--- config.mk ---
export PLATFORM = ihp-sg13g2
export DESIGN_NAME = cam_frame_gen
export DESIGN_NICKNAME = d
export VERILOG_FILES = /design/src/rtl/cam_frame_gen.sv
export SDC_FILE = /design/constraint.sdc
export NUM_CORES = 1
export LEC_CHECK = 0
export ABC_AREA = 1
export BUFFER_PORTS_ARGS = -buffer_cell sg13g2_buf_2
export CORE_MARGIN = 20
export CORE_UTILIZATION = 45
export DETAILED_ROUTE_END_ITERATION = 7
export PLACE_DENSITY_LB_ADDON = 0.2
export SETUP_SLACK_MARGIN = 0.4
export SLEW_MARGIN = 5
export SYNTH_ARGS = -nofsm -noshare
export SYNTH_HDL_FRONTEND = slang
export SYNTH_SLANG_ARGS = --single-unit
--- constraint.sdc ---
create_clock -name CLK -period 2.8 [get_ports CLK]
set_input_delay 0.28 -clock CLK [delete_from_list [all_inputs] [get_ports CLK]]
set_output_delay 0.28 -clock CLK [all_outputs]
set_load 0.02 [all_outputs]
--- src/rtl/cam_frame_gen.sv ---
// Synthetic 64x64 raster frame source: one frame per accepted START pulse,
// with FRAME_VALID/LINE_VALID framing and four selectable test patterns.
module cam_frame_gen #(
    parameter int WIDTH   = 64,
    parameter int HEIGHT  = 64,
    parameter int PRE_CYC = 4,
    parameter int HBLANK  = 16,
    parameter int DATA_W  = 8
) (
    input  logic              CLK,
    input  logic              RST,
    input  logic              START,
    input  logic [1:0]        MODE,
    output logic              FRAME_VALID,
    output logic              LINE_VALID,
    output logic [DATA_W-1:0] DATA,
    output logic [7:0]        X,
    output logic [7:0]        Y,
    output logic              BUSY,
    output logic              FRAME_END,
    output logic [7:0]        FRAME_CNT
);

    localparam logic [7:0] X_LAST   = 8'(WIDTH - 1);
    localparam logic [7:0] Y_LAST   = 8'(HEIGHT - 1);
    localparam logic [7:0] PRE_LOAD = 8'(PRE_CYC - 1);
    localparam logic [7:0] HBL_LOAD = 8'(HBLANK - 1);

    typedef enum logic [2:0] {
        S_IDLE,
        S_PRE,
        S_ACTIVE,
        S_HBL,
        S_DONE
    } state_t;

    state_t            state_q, state_d;
    logic [7:0]        cnt_q, cnt_d;
    logic [7:0]        x_q, x_d;
    logic [7:0]        y_q, y_d;
    logic [1:0]        mode_q, mode_d;
    logic [7:0]        frame_cnt_q, frame_cnt_d;
    logic              fv_q, fv_d;
    logic              lv_q, lv_d;
    logic [DATA_W-1:0] data_q, data_d;
    logic              busy_q, busy_d;
    logic              fe_q, fe_d;
    logic [7:0]        pat;

    always_comb begin
        state_d     = state_q;
        cnt_d       = cnt_q;
        x_d         = x_q;
        y_d         = y_q;
        mode_d      = mode_q;
        frame_cnt_d = frame_cnt_q;

        case (state_q)
            S_IDLE: begin
                if (START) begin
                    state_d = S_PRE;
                    mode_d  = MODE;
                    cnt_d   = PRE_LOAD;
                end
            end
            S_PRE: begin
                if (cnt_q == 8'd0) begin
                    state_d = S_ACTIVE;
                    x_d     = '0;
                    y_d     = '0;
                end else begin
                    cnt_d = cnt_q - 8'd1;
                end
            end
            S_ACTIVE: begin
                if (x_q == X_LAST) begin
                    if (y_q == Y_LAST) begin
                        state_d     = S_DONE;
                        frame_cnt_d = frame_cnt_q + 8'd1;
                    end else begin
                        state_d = S_HBL;
                        cnt_d   = HBL_LOAD;
                    end
                end else begin
                    x_d = x_q + 8'd1;
                end
            end
            S_HBL: begin
                if (cnt_q == 8'd0) begin
                    state_d = S_ACTIVE;
                    x_d     = '0;
                    y_d     = y_q + 8'd1;
                end else begin
                    cnt_d = cnt_q - 8'd1;
                end
            end
            S_DONE: begin
                state_d = S_IDLE;
            end
            default: begin
                state_d = S_IDLE;
            end
        endcase
    end

    // Outputs are derived from the next state so they line up with the state register.
    always_comb begin
        pat = '0;
        case (mode_d)
            2'd0:    pat = {x_d[5:0], 2'b00};
            2'd1:    pat = {y_d[5:0], 2'b00};
            2'd2:    pat = (x_d[3] ^ y_d[3]) ? 8'hFF : 8'h00;
            default: pat = x_d + y_d + frame_cnt_q;
        endcase

        fv_d   = (state_d == S_PRE) || (state_d == S_ACTIVE) || (state_d == S_HBL);
        lv_d   = (state_d == S_ACTIVE);
        busy_d = (state_d != S_IDLE);
        fe_d   = (state_d == S_DONE);
        data_d = lv_d ? DATA_W'(pat) : '0;
    end

    always_ff @(posedge CLK) begin
        if (RST) begin
            state_q     <= S_IDLE;
            cnt_q       <= '0;
            x_q         <= '0;
            y_q         <= '0;
            mode_q      <= '0;
            frame_cnt_q <= '0;
            fv_q        <= 1'b0;
            lv_q        <= 1'b0;
            data_q      <= '0;
            busy_q      <= 1'b0;
            fe_q        <= 1'b0;
        end else begin
            state_q     <= state_d;
            cnt_q       <= cnt_d;
            x_q         <= x_d;
            y_q         <= y_d;
            mode_q      <= mode_d;
            frame_cnt_q <= frame_cnt_d;
            fv_q        <= fv_d;
            lv_q        <= lv_d;
            data_q      <= data_d;
            busy_q      <= busy_d;
            fe_q        <= fe_d;
        end
    end

    assign FRAME_VALID = fv_q;
    assign LINE_VALID  = lv_q;
    assign DATA        = data_q;
    assign X           = x_q;
    assign Y           = y_q;
    assign BUSY        = busy_q;
    assign FRAME_END   = fe_q;
    assign FRAME_CNT   = frame_cnt_q;

endmodule

--- ihp-sg13g2_excerpts/config.mk ---
# Some lines of ihp-sg13g2/config.mk
# The design's config.mk overrides what is set with ?=.
export DONT_USE_CELLS += \
sg13g2_lgcp_1 \
sg13g2_sighold \
sg13g2_slgcp_1 \
sg13g2_dfrbp_2
export MIN_ROUTING_LAYER    ?= Metal2
export MAX_ROUTING_LAYER    ?= Metal5
--- ihp-sg13g2_excerpts/tech.lef ---
# Some lines of ihp-sg13g2/lef/sg13g2_tech.lef
LAYER Metal2
  TYPE ROUTING ;
  DIRECTION VERTICAL ;
  PITCH 0.48 ;
  WIDTH 0.20 ;
END Metal2
LAYER Metal3
  TYPE ROUTING ;
  DIRECTION HORIZONTAL ;
  PITCH 0.42 ;
  WIDTH 0.20 ;
END Metal3
LAYER Metal4
  TYPE ROUTING ;
  DIRECTION VERTICAL ;
  PITCH 0.48 ;
  WIDTH 0.20 ;
END Metal4
LAYER Metal5
  TYPE ROUTING ;
  DIRECTION HORIZONTAL ;
  PITCH 0.42 ;
  WIDTH 0.20 ;
END Metal5
# Some lines of ihp-sg13g2/lef/sg13g2_stdcell.lef
SITE CoreSite
  CLASS CORE ;
  SIZE 0.48 BY 3.78 ;
END CoreSite
--- ihp-sg13g2_excerpts/setRC.tcl ---
# Some lines of ihp-sg13g2/setRC.tcl
# kohm/um and pF/um, for estimates until the routed wires are extracted.
set_layer_rc -layer Metal2 -resistance 2.53519E-03 -capacitance 1.69121E-04
set_layer_rc -layer Metal3 -resistance 1.54329E-03 -capacitance 1.82832E-04
set_layer_rc -layer Metal4 -resistance 6.31424E-04 -capacitance 1.66454E-04
set_layer_rc -layer Metal5 -resistance 6.84051E-04 -capacitance 8.57431E-05
set_wire_rc -signal -resistance 2.07259E-03 -capacitance 1.73072E-04
set_wire_rc -clock -resistance 2.48603E-03 -capacitance 1.44812E-04
--- ihp-sg13g2_excerpts/cells.lib ---
/* An excerpt, not the whole library; the values are those that the flow read. It holds, for a
   selection of cell families, the type with the most total area after synthesis of the first run.
   It also covers part of the worst setup path after layout of the first run. Delay tables are given
   for some arcs of that path. Everything else is left out. */
/* ihp-sg13g2/lib/sg13g2_stdcell_typ_1p20V_25C.lib */
library (sg13g2_stdcell_typ_1p20V_25C) {
  delay_model : table_lookup;
  capacitive_load_unit (1,pf);
  leakage_power_unit : "1pW";
  time_unit : "1ns";
  voltage_unit : "1V";
  input_threshold_pct_fall : 50;
  input_threshold_pct_rise : 50;
  nom_temperature : 25;
  nom_voltage : 1.2;
  output_threshold_pct_fall : 50;
  output_threshold_pct_rise : 50;
  slew_lower_threshold_pct_fall : 20;
  slew_lower_threshold_pct_rise : 20;
  slew_upper_threshold_pct_fall : 80;
  slew_upper_threshold_pct_rise : 80;
  operating_conditions (sg13g2_stdcell_typ_1p20V_25C) {
    process : 1;
    temperature : 25;
    voltage : 1.2;
  }
  lu_table_template (TIMING_DELAY_7x7ds1) {
    variable_1 : input_net_transition;
    variable_2 : total_output_net_capacitance;
  }
  cell (sg13g2_buf_1) {
    area : 7.2576;
    pin (X) {
      direction : "output";
      function : "A";
      max_capacitance : 0.3;
      timing () {
        related_pin : "A";
        timing_sense : positive_unate;
        timing_type : combinational;
        cell_fall (TIMING_DELAY_7x7ds1) {
          index_1 ("0.0186, 0.0966, 0.174, 0.3294, 0.6408, 1.263, 2.5074");
          index_2 ("0.001, 0.0234, 0.039, 0.0648, 0.108, 0.18, 0.3");
          values ( \
            "0.0526983, 0.107891, 0.142774, 0.200168, 0.296146, 0.455843, 0.722237", \
            "0.0854813, 0.142136, 0.177085, 0.234525, 0.330515, 0.491617, 0.756459", \
            "0.105421, 0.163464, 0.198522, 0.256115, 0.352066, 0.511884, 0.778005", \
            "0.132725, 0.194589, 0.229552, 0.287209, 0.383192, 0.54323, 0.809102", \
            "0.16867, 0.237272, 0.27227, 0.32979, 0.425438, 0.585066, 0.851331", \
            "0.212305, 0.292907, 0.329177, 0.387075, 0.482603, 0.641712, 0.908017", \
            "0.262584, 0.362418, 0.402889, 0.463657, 0.559591, 0.719389, 0.985341" \
          );
        }
      }
    }
    pin (A) {
      direction : "input";
      capacitance : 0.00226339;
      rise_capacitance : 0.00229273;
      fall_capacitance : 0.00223405;
    }
  }
  cell (sg13g2_dfrbpq_1) {
    area : 48.9888;
    cell_leakage_power : 510.516;
    pin (Q) {
      direction : "output";
      function : "IQ";
      max_capacitance : 0.3;
    }
    pin (CLK) {
      direction : "input";
      capacitance : 0.00276968;
      rise_capacitance : 0.00296935;
      fall_capacitance : 0.00253673;
    }
    pin (D) {
      direction : "input";
      capacitance : 0.00141962;
      rise_capacitance : 0.00140953;
      fall_capacitance : 0.00142972;
    }
    pin (RESET_B) {
      direction : "input";
      capacitance : 0.00508666;
      rise_capacitance : 0.00509659;
      fall_capacitance : 0.00507838;
    }
    ff (IQ,IQN) {
      clear : "RESET_B'";
      clocked_on : "CLK";
      next_state : "D";
    }
  }
  cell (sg13g2_nand2_1) {
    area : 7.2576;
    cell_leakage_power : 81.2456;
    pin (Y) {
      direction : "output";
      function : "!(A*B)";
      max_capacitance : 0.3;
    }
    pin (A) {
      direction : "input";
      capacitance : 0.00288593;
      rise_capacitance : 0.00292764;
      fall_capacitance : 0.00284422;
    }
    pin (B) {
      direction : "input";
      capacitance : 0.00297812;
      rise_capacitance : 0.00309603;
      fall_capacitance : 0.0028602;
    }
  }
  cell (sg13g2_nand4_1) {
    area : 10.8864;
    pin (Y) {
      direction : "output";
      function : "!(A*B*C*D)";
      max_capacitance : 0.3;
      timing () {
        related_pin : "B";
        timing_sense : negative_unate;
        timing_type : combinational;
        cell_fall (TIMING_DELAY_7x7ds1) {
          index_1 ("0.0186, 0.0966, 0.174, 0.3294, 0.6408, 1.263, 2.5074");
          index_2 ("0.001, 0.0234, 0.039, 0.0648, 0.108, 0.18, 0.3");
          values ( \
            "0.0712232, 0.249198, 0.371532, 0.573904, 0.912287, 1.4768, 2.41725", \
            "0.0971045, 0.281225, 0.404159, 0.607289, 0.945852, 1.51009, 2.45048", \
            "0.115536, 0.311595, 0.435433, 0.638403, 0.97753, 1.54208, 2.48256", \
            "0.142168, 0.366828, 0.495835, 0.701153, 1.0408, 1.60588, 2.54714", \
            "0.179651, 0.458491, 0.602686, 0.821321, 1.16821, 1.73442, 2.67545", \
            "0.235331, 0.597597, 0.774187, 1.02576, 1.4034, 1.98936, 2.93715", \
            "0.322433, 0.80121, 1.02814, 1.34115, 1.78887, 2.44142, 3.4374" \
          );
        }
      }
    }
    pin (A) {
      direction : "input";
      capacitance : 0.00287103;
      rise_capacitance : 0.00290247;
      fall_capacitance : 0.00283958;
    }
    pin (B) {
      direction : "input";
      capacitance : 0.00301034;
      rise_capacitance : 0.00310698;
      fall_capacitance : 0.00291369;
    }
    pin (C) {
      direction : "input";
      capacitance : 0.00302907;
      rise_capacitance : 0.00313842;
      fall_capacitance : 0.00291972;
    }
    pin (D) {
      direction : "input";
      capacitance : 0.00299934;
      rise_capacitance : 0.00312127;
      fall_capacitance : 0.00287742;
    }
  }
  cell (sg13g2_nor2_1) {
    area : 7.2576;
    cell_leakage_power : 82.9235;
    pin (Y) {
      direction : "output";
      function : "!(A+B)";
      max_capacitance : 0.3;
    }
    pin (A) {
      direction : "input";
      capacitance : 0.00304068;
      rise_capacitance : 0.00301218;
      fall_capacitance : 0.00306918;
    }
    pin (B) {
      direction : "input";
      capacitance : 0.00291906;
      rise_capacitance : 0.00299277;
      fall_capacitance : 0.00284534;
    }
  }
}
# == Yosys cells after proc, flatten, opt, wreduce, memory -nomap -nowiden ==
# Index checks and enable logic that the tools add are counted.
# word_totals
ff_bits,49
inputBits,5
elab_cells,65
output_inout_bits,36
# classes
addsub,6
n_eq_ne,15
n_reduce_logical,11
n_bitwise,2
n_mux,20
# ops
cell,n
$mux 8,9
$pmux 8 s3,2
$pmux 8 s2,2
$add 8x1->8 const B,3
$add 8x8->8,2
$eq 8x6->1 const B,2
$eq 3x2->1 const B,4
$mux 3,4
$pmux 3 s3,1
$logic_not 8->1,1
$ne 2x2->1 const B,4
$sub 8x1->8 const B,1
$eq 3x1->1 const B,2
$reduce_bool 3->1,2
$reduce_and 5->1,1
$mux 2,2
$reduce_or 2->1,2
$eq 3x3->1 const B,1
$logic_not 3->1,1
$reduce_and 3->1,1
$eq 2x1->1 const B,1
$eq 2x2->1 const B,1
$logic_not 2->1,1
$logic_or 1x1->1,2
2 further kinds,2

# == Longest topological paths before layout ==
# Gate-level depths: netlist of the first run.
# depth
word_depth,7
depth_mapped,26
ltp_nobuf,26

# == Worst setup path after synthesis of the first run ==
# Ideal clock, no wire load.
# synth_timing
path_kind,register to register
from,register x_q[1] (netlist: X[1])
to,register data_q[7] (netlist: DATA[7])
n_path_buf,0
arrival_time_ns,1.907
setup_time_ns,0.124
synth_period_minus_slack_ns,2.031
stages_incl_launch_ff,26
required_time_ns,2.676
slack_ns,0.769
path_cell_list,dfrbpq_1 > nand2_2 > inv_1 > nand3_1 > nor2b_1 > nand2_1 > nor2_2 > nand2_2 > nor2_2 > a21oi_1 > nand2_1 > nand2_2 > nand2_2 > nand2_1 > and2_1 > inv_1 > nor2_2 > o21ai_1 > nand2_2 > nand2_2 > nand2_2 > nand2_2 > nand2_2 > nand3_1 > nand3_1 > a21oi_1
# synth_via
elab_chain_cells,6
word_cells_on_any_way,15
classes_between,add/sub: 3; eq/ne: 2; mux: 7; bitwise: 2; reduce/logical: 1
# synth_rtl
element,line_no,rtl
"start, declared",39,"logic [7:0] x_q, x_d;"
"start signal, assigned",127,x_q <= '0;
"start signal, assigned",139,x_q <= x_d;
$add 8x1->8 / $eq 8x6->1 (equally long branches),"85, 76",
$mux 8 / $mux 3 (equally long branches),76,if (x_q == X_LAST) begin
$pmux 8 s2 / $pmux 3 s3 (equally long branches),58,case (state_q)
$add 8x8->8 (tied with other cells) (2 in series),113,default: pat = x_d + y_d + frame_cnt_q;
$pmux 8 s3 / $reduce_or 2->1 (equally long branches),n/a,
"end signal, assigned",145,data_q <= data_d;
"end, declared",45,"logic [DATA_W-1:0] data_q, data_d;"
# Parallel ways exist; a longest one is shown, timed or not.
# A chain may end at the register's enable or synchronous reset.

# == Final worst setup path of the first run ==
# layout_timing
from,register cnt_q[1]
to,register data_q[7] (netlist: DATA[7])
# layout_via
elab_chain_cells,6
word_cells_on_any_way,16
classes_between,add/sub: 2; eq/ne: 1; mux: 9; bitwise: 2; reduce/logical: 2
# layout_rtl
element,line_no,rtl
"start, declared",38,"logic [7:0] cnt_q, cnt_d;"
"start signal, assigned",138,cnt_q <= cnt_d;
$logic_not 8->1 *,"67, 89",
$mux 8 (tied with other cells),"67, 89",
$pmux 8 s2 / $pmux 3 s3 (equally long branches),58,
$add 8x8->8 (tied with other cells) (2 in series),113,
$pmux 8 s3 / $reduce_or 2->1 (equally long branches),n/a,
# Every way passes the cells marked *; elsewhere a longest branch is shown, timed or not.

# == Use of the excerpt's cells after synthesis of the first run ==
# synth_cells_by_type
lib_cell,n,area_um2
dfrbpq_1,48,2351.5
nand2_1,55,399.2
nor2_1,43,312.1
buf_1,4,29.0
nand4_1,2,21.8
other types (24),232,2202.5
total,384,5316.0

# == Cell delays on the worst setup path of the routed design of the first run ==
# With extracted wires. A load is pins plus wire; the timer also models wire resistance, so a delay can differ from the table's value at that load.
# layout_launch
path_kind,register to register
launch_clock_arrival_ns,0.2282
# layout_arcs
lib_cell,pins,edge_in_out,input_wire_delay_ns,in_slew_ns,fanout,load_cap_pF,cell_delay_ns
dfrbpq_2,CLK -> Q,rise -> fall,0.0000,0.0450,2,0.0118,0.1941
nor2_2,A -> Y,fall -> rise,0.0001,0.0314,3,0.0136,0.0816
nand4_1,B -> Y,rise -> fall,0.0001,0.0735,3,0.0128,0.1854
nor3_2,B -> Y,fall -> rise,0.0001,0.1715,4,0.0187,0.1887
nand2_2,B -> Y,rise -> fall,0.0002,0.1582,5,0.0244,0.1329
buf_1,A -> X,fall -> fall,0.0003,0.0963,1,0.0064,0.0989
nor2_2,B -> Y,fall -> rise,0.0001,0.0311,3,0.0182,0.0881
a21oi_1,A1 -> Y,rise -> fall,0.0002,0.0931,1,0.0084,0.1028
nor2b_2,A -> Y,fall -> rise,0.0001,0.0760,4,0.0313,0.1429
xnor2_1,A -> Y,rise -> fall,0.0006,0.1482,2,0.0101,0.1350
nor2_2,A -> Y,fall -> rise,0.0001,0.0860,3,0.0149,0.1050
a21oi_2,A1 -> Y,rise -> fall,0.0001,0.0831,2,0.0091,0.0782
o21ai_1,A1 -> Y,fall -> rise,0.0001,0.0548,2,0.0099,0.1432
nand2_2,A -> Y,rise -> fall,0.0001,0.1300,2,0.0092,0.0773
nand2_2,A -> Y,fall -> rise,0.0000,0.0562,2,0.0096,0.0440
nand2_2,A -> Y,rise -> fall,0.0001,0.0389,2,0.0095,0.0528
nand2_2,A -> Y,fall -> rise,0.0001,0.0501,2,0.0114,0.0450
nand2_2,A -> Y,rise -> fall,0.0001,0.0439,3,0.0110,0.0580
nand3_1,A -> Y,fall -> rise,0.0001,0.0553,1,0.0041,0.0468
nand3_1,A -> Y,rise -> fall,0.0000,0.0440,1,0.0043,0.0728
a21oi_1,A1 -> Y,fall -> rise,0.0000,0.0708,1,0.0045,0.0856
# layout_capture
arrival_time_ns,2.3902
required_time_ns,2.9020
slack_ns,0.5118

==> results.py, run 1 <==
metrics = {
    "outcome": {
        "status": "finished, final reports clean",
    },
    "timing": {
        "slew_headroom_pct": 89.5,
        "holdWs_ns": 0.187,
        "finalCritPeriodShare_pct": 81.7,
        "fin_skew_ns": 0.00605,
        "tns_ns": 0,
        "drv_fanout": 0,
        "fmax_ghz": 0.437,
        "rsz0062_at_grt": "true",
        "finalHoldViolCount": 0,
        "setup_viol": 0,
        "max_slew.worst_pin.slew_ns": 0.262,
        "setup_slack_ns": 0.512,
        "period_needed_ns": 2.29,
        "drv_slew": 0,
    },
    "worst_setup_path": {
        "crit_buf_inv": 1,
        "crit_path_end_kind": "register",
        "r2r_end": "DATA[7]",
        "critPathSlowestCell": "dfrbpq_2",
        "critPathArrivalTime_ns": 2.39,
        "crit_chain": "nor2_2 > nand4_1 > nor3_2 > nand2_2 > buf_1 > nor2_2 > a21oi_1 > nor2b_2 > xnor2_1 > nor2_2 > a21oi_2 > o21ai_1 > nand2_2 > nand2_2 > nand2_2 > nand2_2 > nand2_2 > nand3_1 > nand3_1 > a21oi_1",
        "timing.rr.start": "cnt_q[1]",
        "critPathMostFrequentCell": "nand2_2",
        "startpoint_type": "register",
        "path_class": "register to register",
        "critPathMaxFanout": 5,
        "r2r_cells": 20,
        "reg2reg_slack_ns": 0.51,
        "worstPathRequired_ns": 2.90,
        "cpPeakStageDelay_ns": 0.19,
        "crit_family": "simple AND/OR/NAND/NOR gates",
    },
    "final_layout": {
        "post-route-util_pct": 55.8,
        "regArea_mm2": 0.00236,
        "final_cells": 508,
        "fin_area_mm2": 0.00640,
        "mostFrequentLayoutCells": "nand2_1, tiehi, dfrbpq_1, inv_1",
        "layout-drive-gt1-share_pct": 21.1,
        "final_common_cell": "nand2_1",
        "finalNetCount": 515,
        "antenna_cells": 0,
        "nFillCells": 686,
        "multiInputGateArea_mm2": 0.00267,
        "area_growth_pct": 20.4,
    },
    "worst_hold_path": {
        "min_to": "BUSY",
        "holdCritPathClass": "input pin to register",
        "worstHoldStart": "RST",
        "whs_path_depth": 2,
    },
    "placed_design": {
        "dpl.hpwl_um": 8150,
        "place_inst": 472,
        "io_buffers": 40,
        "place_worst_setup_slack_ns": 0.468,
        "gp_congestion": 0.498,
        "dpl_cell_area_mm2": 0.00603,
    },
    "die": {
        "dieArea_mm2": 0.0221,
        "initial_core_util_pct": 46.3,
        "core_mm2": 0.0115,
        "die_h_um": 149,
        "ios": 41,
        "n_tap_cell": 0,
        "row_count": 28,
        "dieWidth_um": 149,
    },
    "clocking": {
        "htreeDepth": 3,
        "cts_hold_buf": 0,
        "worstSkewPairLatency_ns": 0.23,
        "clockBufferDepth": 2,
        "cts_root_buffer": "buf_4",
        "cts.clk_slew.worst_paths_ns": 0.05,
        "clkSinkCount": 48,
        "cts_tree": "built",
        "numCtsBuffers": 9,
    },
    "global_routing": {
        "grt-ovfl-total": 0,
        "grt_first_pass_wirelength_um": 15600,
        "grt.total_usage_pct": 6.31,
        "grt_max_degree": 9,
        "antenna_found_initial": 0,
        "grt_pass1_vias": 2569,
    },
    "route": {
        "via_per_inst": 5.39,
        "drt_wl_total_um": 10300,
        "drtIter0Drc": 151,
        "wire_per_inst_um": 20.2,
        "firstDrtPassIters": 4,
        "drt.antenna.violating_nets": 0,
        "vias": 2739,
        "drc_errors": 0,
    },
    "synth": {
        "synth_cell_types": 29,
        "synth.area.top_cells": "dfrbpq_1, nand2_1, nor2_1, a21oi_1, xnor2_1",
        "synth.avg_cell_area_um2": 13.8,
        "yosys_warnings": 1,
        "ys_seq_area_share_pct": 44.2,
        "ys_ff_latch": 48,
        "yosysTopAreaCell": "dfrbpq_1",
        "netlist.area_leader.share_pct": 44.2,
        "syn_area_mm2": 0.00532,
        "synth_cells": 384,
    },
    "power_and_ir_drop": {
        "max-vdd-ir-drop_mv": 3.14,
        "p_leak_nw": 337,
        "power_mw": 1.47,
        "p_per_area_mw_per_mm2": 230,
    },
    "job": {
        "cap_violations": 0,
    },
}
cells by family (layout without fill, tap and decap cells):
kind of cell              after synthesis  after routing  synth area share [%]
other                                   1             48                 0.137
DFF                                    48             48                  44.2
and+or+nand+nor                       190            190                  30.7
buffers and inverters                  55            132                  6.11
xor gates and xnor gates               20             20                  5.46
AOI/OAI and AO/OA                      70             70                  13.3
synth_stat cells:
master / instances
a21o_1: 2
a21oi_1: 33
a21oi_2: 3
a221oi_1: 8
a22oi_1: 4
and2_1: 7
and3_1: 1
buf_1: 4
dfrbpq_1: 48
inv_1: 43
inv_2: 7
inv_4: 1
nand2_1: 55
nand2_2: 18
nand2b_1: 10
nand3_1: 16
nand3b_1: 3
nand4_1: 2
nor2_1: 43
nor2_2: 13
nor2b_1: 7
nor2b_2: 1
nor3_1: 12
nor3_2: 1
nor4_1: 1
o21ai_1: 20
tiehi: 1
xnor2_1: 18
xor2_1: 2
worst max path at each step:
stage,start,to,slack (ns),cells past startpoint
6_report,cnt_q[1],DATA[7],0.51,20
5_1_grt,cnt_q[0],DATA[7],0.31,20
4_1_cts,X[1],DATA[7],0.43,22
3_5_place_dp,cnt_q[0],DATA[7],0.47,20
3_3_place_gp,X[1],DATA[7],0.55,24
2_1_floorplan,X[1],DATA[7],0.77,25
state kept, by name, summed over array words and instances, names as in the netlist:
name / cells
DATA: 8
FRAME_CNT: 8
X: 8
Y: 8
cnt_q: 8
state_q: 3
mode_q: 2
BUSY: 1
FRAME_VALID: 1
LINE_VALID: 1
power by group:
group / switching (mW) / internal [mW]
registers: 0.0115 / 0.967
clock network: 0.151 / 0.118
logic: 0.149 / 0.0772
final cells by class:
class / instances / area share, %
clock buffers: 9 / 2.04
inverters: 51 / 4.65
multi-input cells: 280 / 41.7
flip-flops and latches: 48 / 36.8
tie cells: 48 / 5.44
repair buffers: 72 / 9.33
per-layer routing:
| metal | up-vias | global-route usage [%] | routed length, um |
|---|---|---|---|
| Metal4 | 3 | 0 | 298 |
| Metal1 | 1485 | - | - |
| Metal5 | - | 0 | 12 |
| Metal2 | 1186 | 15.9 | 5320 |
| Metal3 | 65 | 10.0 | 4640 |
timing repair:
item / 4_1_cts / 5_1_grt
resized for setup: 0 / 13
setup buffers: 0 / 27
endpoints found under the setup margin: 0 / 5
Power figures use the tool's default switching activity.
==> inputs of run 2 (changes only) <==
ABC_AREA = 0   (was 1)
clock period = 2.1 ns   (was 2.8 ns; I/O delays follow)
==> run 2 against run 1 <==
- the run now ends with setup timing unresolved
- wire length rose by 45%
- critical endpoint is now DATA[4]
- clock power increased by 54%
- non-clock buffer count is 163 higher
- critical path depth is 6 higher
- critical path type unchanged
- maximum frequency fell by 13%
- largest power group unchanged
- core utilization is 8.4 points higher
- total power is 53% higher
- clock-buffer cell count rose by 7
==> results.py, run 2 <==
metrics = {
    "final_layout": {
        "layout-drive-gt1-share_pct": 18.0,
        "finalNetCount": 701,
        "antenna_cells": 0,
        "final_common_cell": "buf_1",
        "area_growth_pct": 36.9,
        "mostFrequentLayoutCells": "buf_1, buf_2, nor2_1, tiehi, dfrbpq_1",
        "nFillCells": 725,
    },
    "placed_design": {
        "gp_congestion": 0.493,
        "place_worst_setup_slack_ns": -0.437,
        "dpl.hpwl_um": 11300,
        "io_buffers": 40,
    },
    "die": {
        "dieWidth_um": 158,
        "die_h_um": 158,
        "initial_core_util_pct": 46.8,
        "row_count": 30,
        "dieArea_mm2": 0.0249,
        "n_tap_cell": 0,
        "core_mm2": 0.0133,
        "ios": 41,
    },
    "worst_setup_path": {
        "critPathArrivalTime_ns": 2.74,
        "startpoint_type": "register",
        "path_class": "register to register",
        "crit_path_end_kind": "register",
        "critPathMaxFanout": 6,
        "worstPathRequired_ns": 2.22,
    },
    "synth": {
        "ys_seq_area_share_pct": 37.6,
        "synth.avg_cell_area_um2": 14.1,
        "synth_common_cells": "nor2_1, dfrbpq_1, nand2_1",
        "synth_most_common_cell": "nor2_1",
        "ys_ff_latch": 48,
        "synth.area.top_cells": "dfrbpq_1, nor2_1, xnor2_1, o21ai_1, nand2_1",
        "netlist.area_leader.share_pct": 37.6,
        "yosysTopAreaCell": "dfrbpq_1",
        "synth_cell_types": 34,
        "yosys_warnings": 1,
        "syn_area_mm2": 0.00625,
        "synth_cells": 442,
        "ys.flop_type": "dfrbpq_1",
    },
    "route": {
        "drt_wl_total_um": 14900,
        "via_per_inst": 5.53,
        "vias": 3880,
        "drtIter0Drc": 185,
        "firstDrtPassIters": 4,
        "drt.antenna.violating_nets": 0,
        "wire_per_inst_um": 21.3,
        "drc_errors": 0,
    },
    "power_and_ir_drop": {
        "p_per_area_mw_per_mm2": 264,
        "p_leak_nw": 339,
        "internal_power_mw": 1.73,
        "comb_power_share_pct": 23.1,
        "power_mw": 2.26,
        "switchingPower_mw": 0.525,
        "clock_power_share_pct": 18.4,
        "p_seq_share_pct": 58.5,
        "power_switching_share_pct": 23.2,
        "max-vdd-ir-drop_mv": 4.89,
    },
    "outcome": {
        "violations": "setup timing",
        "status": "finished with violations",
    },
    "global_routing": {
        "grt_pass1_vias": 3724,
        "antenna_found_initial": 0,
        "grt-ovfl-total": 0,
        "grt_max_degree": 9,
        "grt_first_pass_wirelength_um": 22800,
        "grt.total_usage_pct": 8.06,
    },
    "worst_hold_path": {
        "holdCritPathClass": "input pin to register",
    },
    "timing": {
        "fin_skew_ns": 0.0109,
        "finalCritPeriodShare_pct": 125,
        "rsz0062_at_grt": "true",
        "setup_slack_ns": -0.524,
        "slew_headroom_pct": 90.3,
        "tns_ns": -1.91,
        "setup_viol": 4,
        "drv_slew": 0,
        "drv_fanout": 0,
        "fmax_ghz": 0.381,
        "max_slew.worst_pin.slew_ns": 0.244,
        "period_needed_ns": 2.62,
        "finalHoldViolCount": 0,
    },
    "clocking": {
        "worstSkewPairLatency_ns": 0.24,
        "cts_tree": "built",
        "htreeDepth": 3,
        "cts.clk_slew.worst_paths_ns": 0.05,
        "clkSinkCount": 48,
        "cts_root_buffer": "buf_4",
        "clockBufferDepth": 2,
        "numCtsBuffers": 9,
    },
    "job": {
        "cap_violations": 0,
    },
}
run 2: cell types whose count changed after synthesis, sizes merged, moves of 7 or more:
cell / change
xnor2: +7
mux2: +12
a21oi: -15
o21ai: +15
inv: -32
or2: +11
nand2: -37
buf: +35
run 2: worst paths after layout:
| check | to | depth (start not counted) | slack [ns] | from |
|---|---|---|---|---|
| hold reg to reg | cnt_q[7] | 3 | 0.35 | cnt_q[7] |
| setup reg to reg | DATA[4] | 26 | -0.52 | cnt_q[5] |
| hold / removal | Y[2] | 2 | 0.13 | RST |
| setup / recovery | DATA[4] | 26 | -0.52 | cnt_q[5] |
run 2: repair_timing:
item                       CTS  global route
pin swaps                   16            14
setup buffers               35            18
resized for setup           12            39
hold buffers                 0             0
setup endpoints to repair   21            28
run 2: final cells by class:
cell class                      instances  area (um^2)  area share [%]
Multi-Input combinational cell        335         3600            42.1
Sequential cell                        48         2360            27.6
Timing Repair Buffer                  235         1950            22.8
Tie cell                               48          348            4.07
Clock buffer                           16          181            2.12
Inverter                               19          118            1.38
run 2: worst max-delay path, stage by stage (launching register included):
cell and delay (ns):
dfrbpq_1 0.18, or4_1 0.24, or3_2 0.24, o21ai_1 0.10
a22oi_1 0.14, buf_2 0.12, buf_2 0.07, buf_1 0.07
buf_1 0.06, buf_1 0.06, buf_1 0.06, buf_1 0.06
buf_1 0.07, buf_1 0.07, buf_1 0.07, buf_1 0.07
buf_1 0.07, buf_1 0.07, buf_1 0.08, buf_1 0.07
buf_1 0.07, buf_1 0.06, buf_1 0.06, buf_1 0.06
buf_1 0.06, mux4_1 0.18, nor2_2 0.05
run 2: cell families after synthesis:
kind of cell | after synthesis | share of synthesized area [%]
flops | 48 | 37.6
compound gates | 83 | 13.8
xor+xnor | 30 | 6.97
simple gates | 207 | 29.4
mux | 15 | 5.32
buf+inv | 58 | 6.80
other cells | 1 | 0.116
run 2: metrics by stage:
stage / cells / cell area [um^2] / hold slack (ns) / util [%]
2_1_floorplan: 489 / 6680 / 0.247 / -
3_3_place_gp: 632 / 7760 / 0.321 / 58.2
3_5_place_dp: 632 / 7760 / 0.327 / 58.2
5_1_grt: 701 / 8550 / 0.131 / 64.1
6_report: 701 / 8550 / 0.134 / 64.1
4_1_cts: 683 / 8250 / 0.126 / 61.9
run 2: per-layer routing:
layer / vias to the layer above / routed length, um / track usage, %
Metal3: 148 / 6320 / 12.4
Metal5: - / 0 / 0
Metal4: 0 / 976 / 0.633
Metal1: 2015 / - / -
Metal2: 1717 / 7600 / 20.2
run 2: power by group through the flow:
stage | clock network (mW) | registers (mW) | logic [mW]
2_1_floorplan | 0 | 1.35 | 0.294
3_3_place_gp | 0 | 1.34 | 0.411
3_5_place_dp | 0 | 1.34 | 0.419
4_1_cts | 0.429 | 1.32 | 0.434
5_1_grt | 0.470 | 1.32 | 0.569
6_report | 0.415 | 1.32 | 0.522
==> inputs of run 3 (changes only) <==
CORE_UTILIZATION = 54   (was 45)
==> run 3 against run 2 <==
- final cell count fell by 2.6%
- sequential share of layout area is 0.56 points higher
- worst setup slack worse by 0.00055 ns
- highest routed layer is now Metal5
- wire length about the same
- core utilization grew 13 points
- first-iteration DRC count increased by 110%
- non-clock buffer count is 18 lower
- clock skew shrank 0.0051 ns
- critical path type unchanged
- largest power group unchanged
- the flow still finishes with violations (setup timing)
==> results.py, run 3 (synthesized netlist as in run 2, its figures left out) <==
metrics = {
    "final_layout": {
        "final_cells": 683,
        "nFillCells": 508,
        "antenna_cells": 0,
        "final_common_cell": "buf_1",
        "area_growth_pct": 34.3,
        "layout-drive-gt1-share_pct": 18.2,
        "mostFrequentLayoutCells": "buf_1, buf_2, nor2_1, tiehi, dfrbpq_1",
        "finalNetCount": 683,
    },
    "power_and_ir_drop": {
        "p_leak_nw": 205,
        "max-vdd-ir-drop_mv": 4.62,
        "comb_power_share_pct": 22.4,
        "p_per_area_mw_per_mm2": 266,
        "p_seq_share_pct": 59.2,
        "clock_power_share_pct": 18.5,
        "power_switching_share_pct": 23.0,
        "internal_power_mw": 1.72,
        "switchingPower_mw": 0.512,
        "power_mw": 2.23,
    },
    "worst_setup_path": {
        "path_class": "register to register",
        "critPathSlowestCell": "or3_1",
        "cpPeakStageDelay_ns": 0.23,
        "worstPathRequired_ns": 2.20,
        "critPathMaxFanout": 5,
        "crit_chain": "or4_1 > or3_1 > buf_1 > buf_2 > nand3_1 > and3_1 > nand3_1 > buf_2 > a21o_1 > a221oi_1 > a221oi_1 > a21oi_1 > nand4_1 > buf_4 > buf_2 > nand2b_1 > nand3_1 > a221oi_1",
        "crit_path_end_kind": "register",
        "critPathArrivalTime_ns": 2.73,
        "startpoint_type": "register",
    },
    "outcome": {
        "status": "finished with violations",
        "violations": "setup timing",
    },
    "timing": {
        "drv_fanout": 0,
        "fin_skew_ns": 0.00585,
        "drv_slew": 0,
        "fmax_ghz": 0.381,
        "slew_headroom_pct": 89.8,
        "period_needed_ns": 2.62,
        "finalHoldViolCount": 0,
        "setup_slack_ns": -0.525,
        "rsz0062_at_grt": "true",
        "max_slew.worst_pin.slew_ns": 0.256,
        "holdWs_ns": 0.159,
        "tns_ns": -1.80,
        "finalCritPeriodShare_pct": 125,
        "setup_viol": 6,
    },
    "die": {
        "core_mm2": 0.0109,
        "row_count": 27,
        "dieWidth_um": 148,
        "die_h_um": 148,
        "ios": 41,
        "n_tap_cell": 0,
        "dieArea_mm2": 0.0218,
        "initial_core_util_pct": 57.2,
    },
    "global_routing": {
        "grt.total_usage_pct": 8.82,
        "grt_pass1_vias": 3565,
        "antenna_found_initial": 0,
        "grt_first_pass_wirelength_um": 22200,
        "grt-ovfl-total": 0,
        "grt_max_degree": 9,
    },
    "route": {
        "wire_per_inst_um": 21.8,
        "drt.antenna.violating_nets": 0,
        "drtIter0Drc": 392,
        "drt_wl_total_um": 14900,
        "wl_metal3_um": 5970,
        "drc_errors": 0,
        "metal4_length_um": 1250,
        "via_per_inst": 5.78,
        "wl_metal2_um": 7680,
        "firstDrtPassIters": 5,
        "vias": 3948,
    },
    "clocking": {
        "cts.clk_slew.worst_paths_ns": 0.05,
        "numCtsBuffers": 9,
        "cts_root_buffer": "buf_4",
        "htreeDepth": 3,
        "cts_tree": "built",
        "clockBufferDepth": 2,
        "worstSkewPairLatency_ns": 0.24,
        "clkSinkCount": 48,
        "cts_hold_buf": 0,
    },
    "placed_design": {
        "io_buffers": 40,
        "dpl.hpwl_um": 11300,
        "gp_congestion": 0.492,
        "place_inst": 625,
    },
    "job": {
        "cap_violations": 0,
    },
    "worst_hold_path": {
        "holdCritPathClass": "input pin to register",
    },
}
run 3: cell count changes in the layout (fill, tap and decap cells not counted), moves of 2 or more:
cell and delta:
a21oi_1 +2, buf_8 -3, nor4_1 -2, buf_1 -18
nor4_2 +2, buf_2 +3, nor2_1 +3, nor2_2 -3
a21oi_2 -2
run 3: cell type report:
class	instances	area, um^2	area share (%)
Tie cell	48	348	4.15
Multi-Input combinational cell	335	3610	43.0
Inverter	19	116	1.38
Clock buffer	16	181	2.16
Timing Repair Buffer	217	1770	21.2
Sequential cell	48	2360	28.2
run 3: power by group through the flow:
stage / clock network [mW] / registers [mW] / logic (mW)
final: 0.412 / 1.32 / 0.499
after global routing: 0.460 / 1.32 / 0.541
after CTS: 0.425 / 1.32 / 0.431
after detailed placement: 0 / 1.34 / 0.416
after global placement: 0 / 1.34 / 0.403
after floorplan: 0 / 1.35 / 0.294
run 3: final timing paths:
path            start           end  slack (ns)  cells past startpoint
max          cnt_q[5]       DATA[7]       -0.52                     18
min               RST  FRAME_CNT[0]        0.16                      2
max reg2reg  cnt_q[5]       DATA[7]       -0.52                     18
min reg2reg  cnt_q[7]      cnt_q[7]        0.34                      3
run 3: timing repair:
item                       in CTS  in global routing
pin swaps                      23                 35
setup endpoints to repair      18                 18
setup buffers                  13                 29
resized for setup              23                 29
run 3: critical path: cells and delay by family, from the launching register on:
family                 cells  cell delay, ns
AND/OR/NAND/NOR            8            1.05
buffers and inverters      5            0.51
AO/OA/AOI/OAI              5            0.75
flip-flops                 1            0.18
run 3: layer usage:
metal / vias to the layer above / part of all wire [%] / track usage (%)
Metal4: 3 / 8.4 / 0.128
Metal5: - / 0.080 / 0
Metal2: 1755 / 51 / 24.0
Metal3: 220 / 40 / 12.6
Metal1: 1970 / - / -
run 3: through the flow:
step,util [%],cell area [um^2],worst slack (ns)
3_5_place_dp,70.3,7680,-0.417
5_1_grt,76.8,8390,-0.662
6_report,76.8,8390,-0.525
2_1_floorplan,-,6680,-0.370
4_1_cts,73.8,8060,-0.391
3_3_place_gp,70.3,7680,-0.329
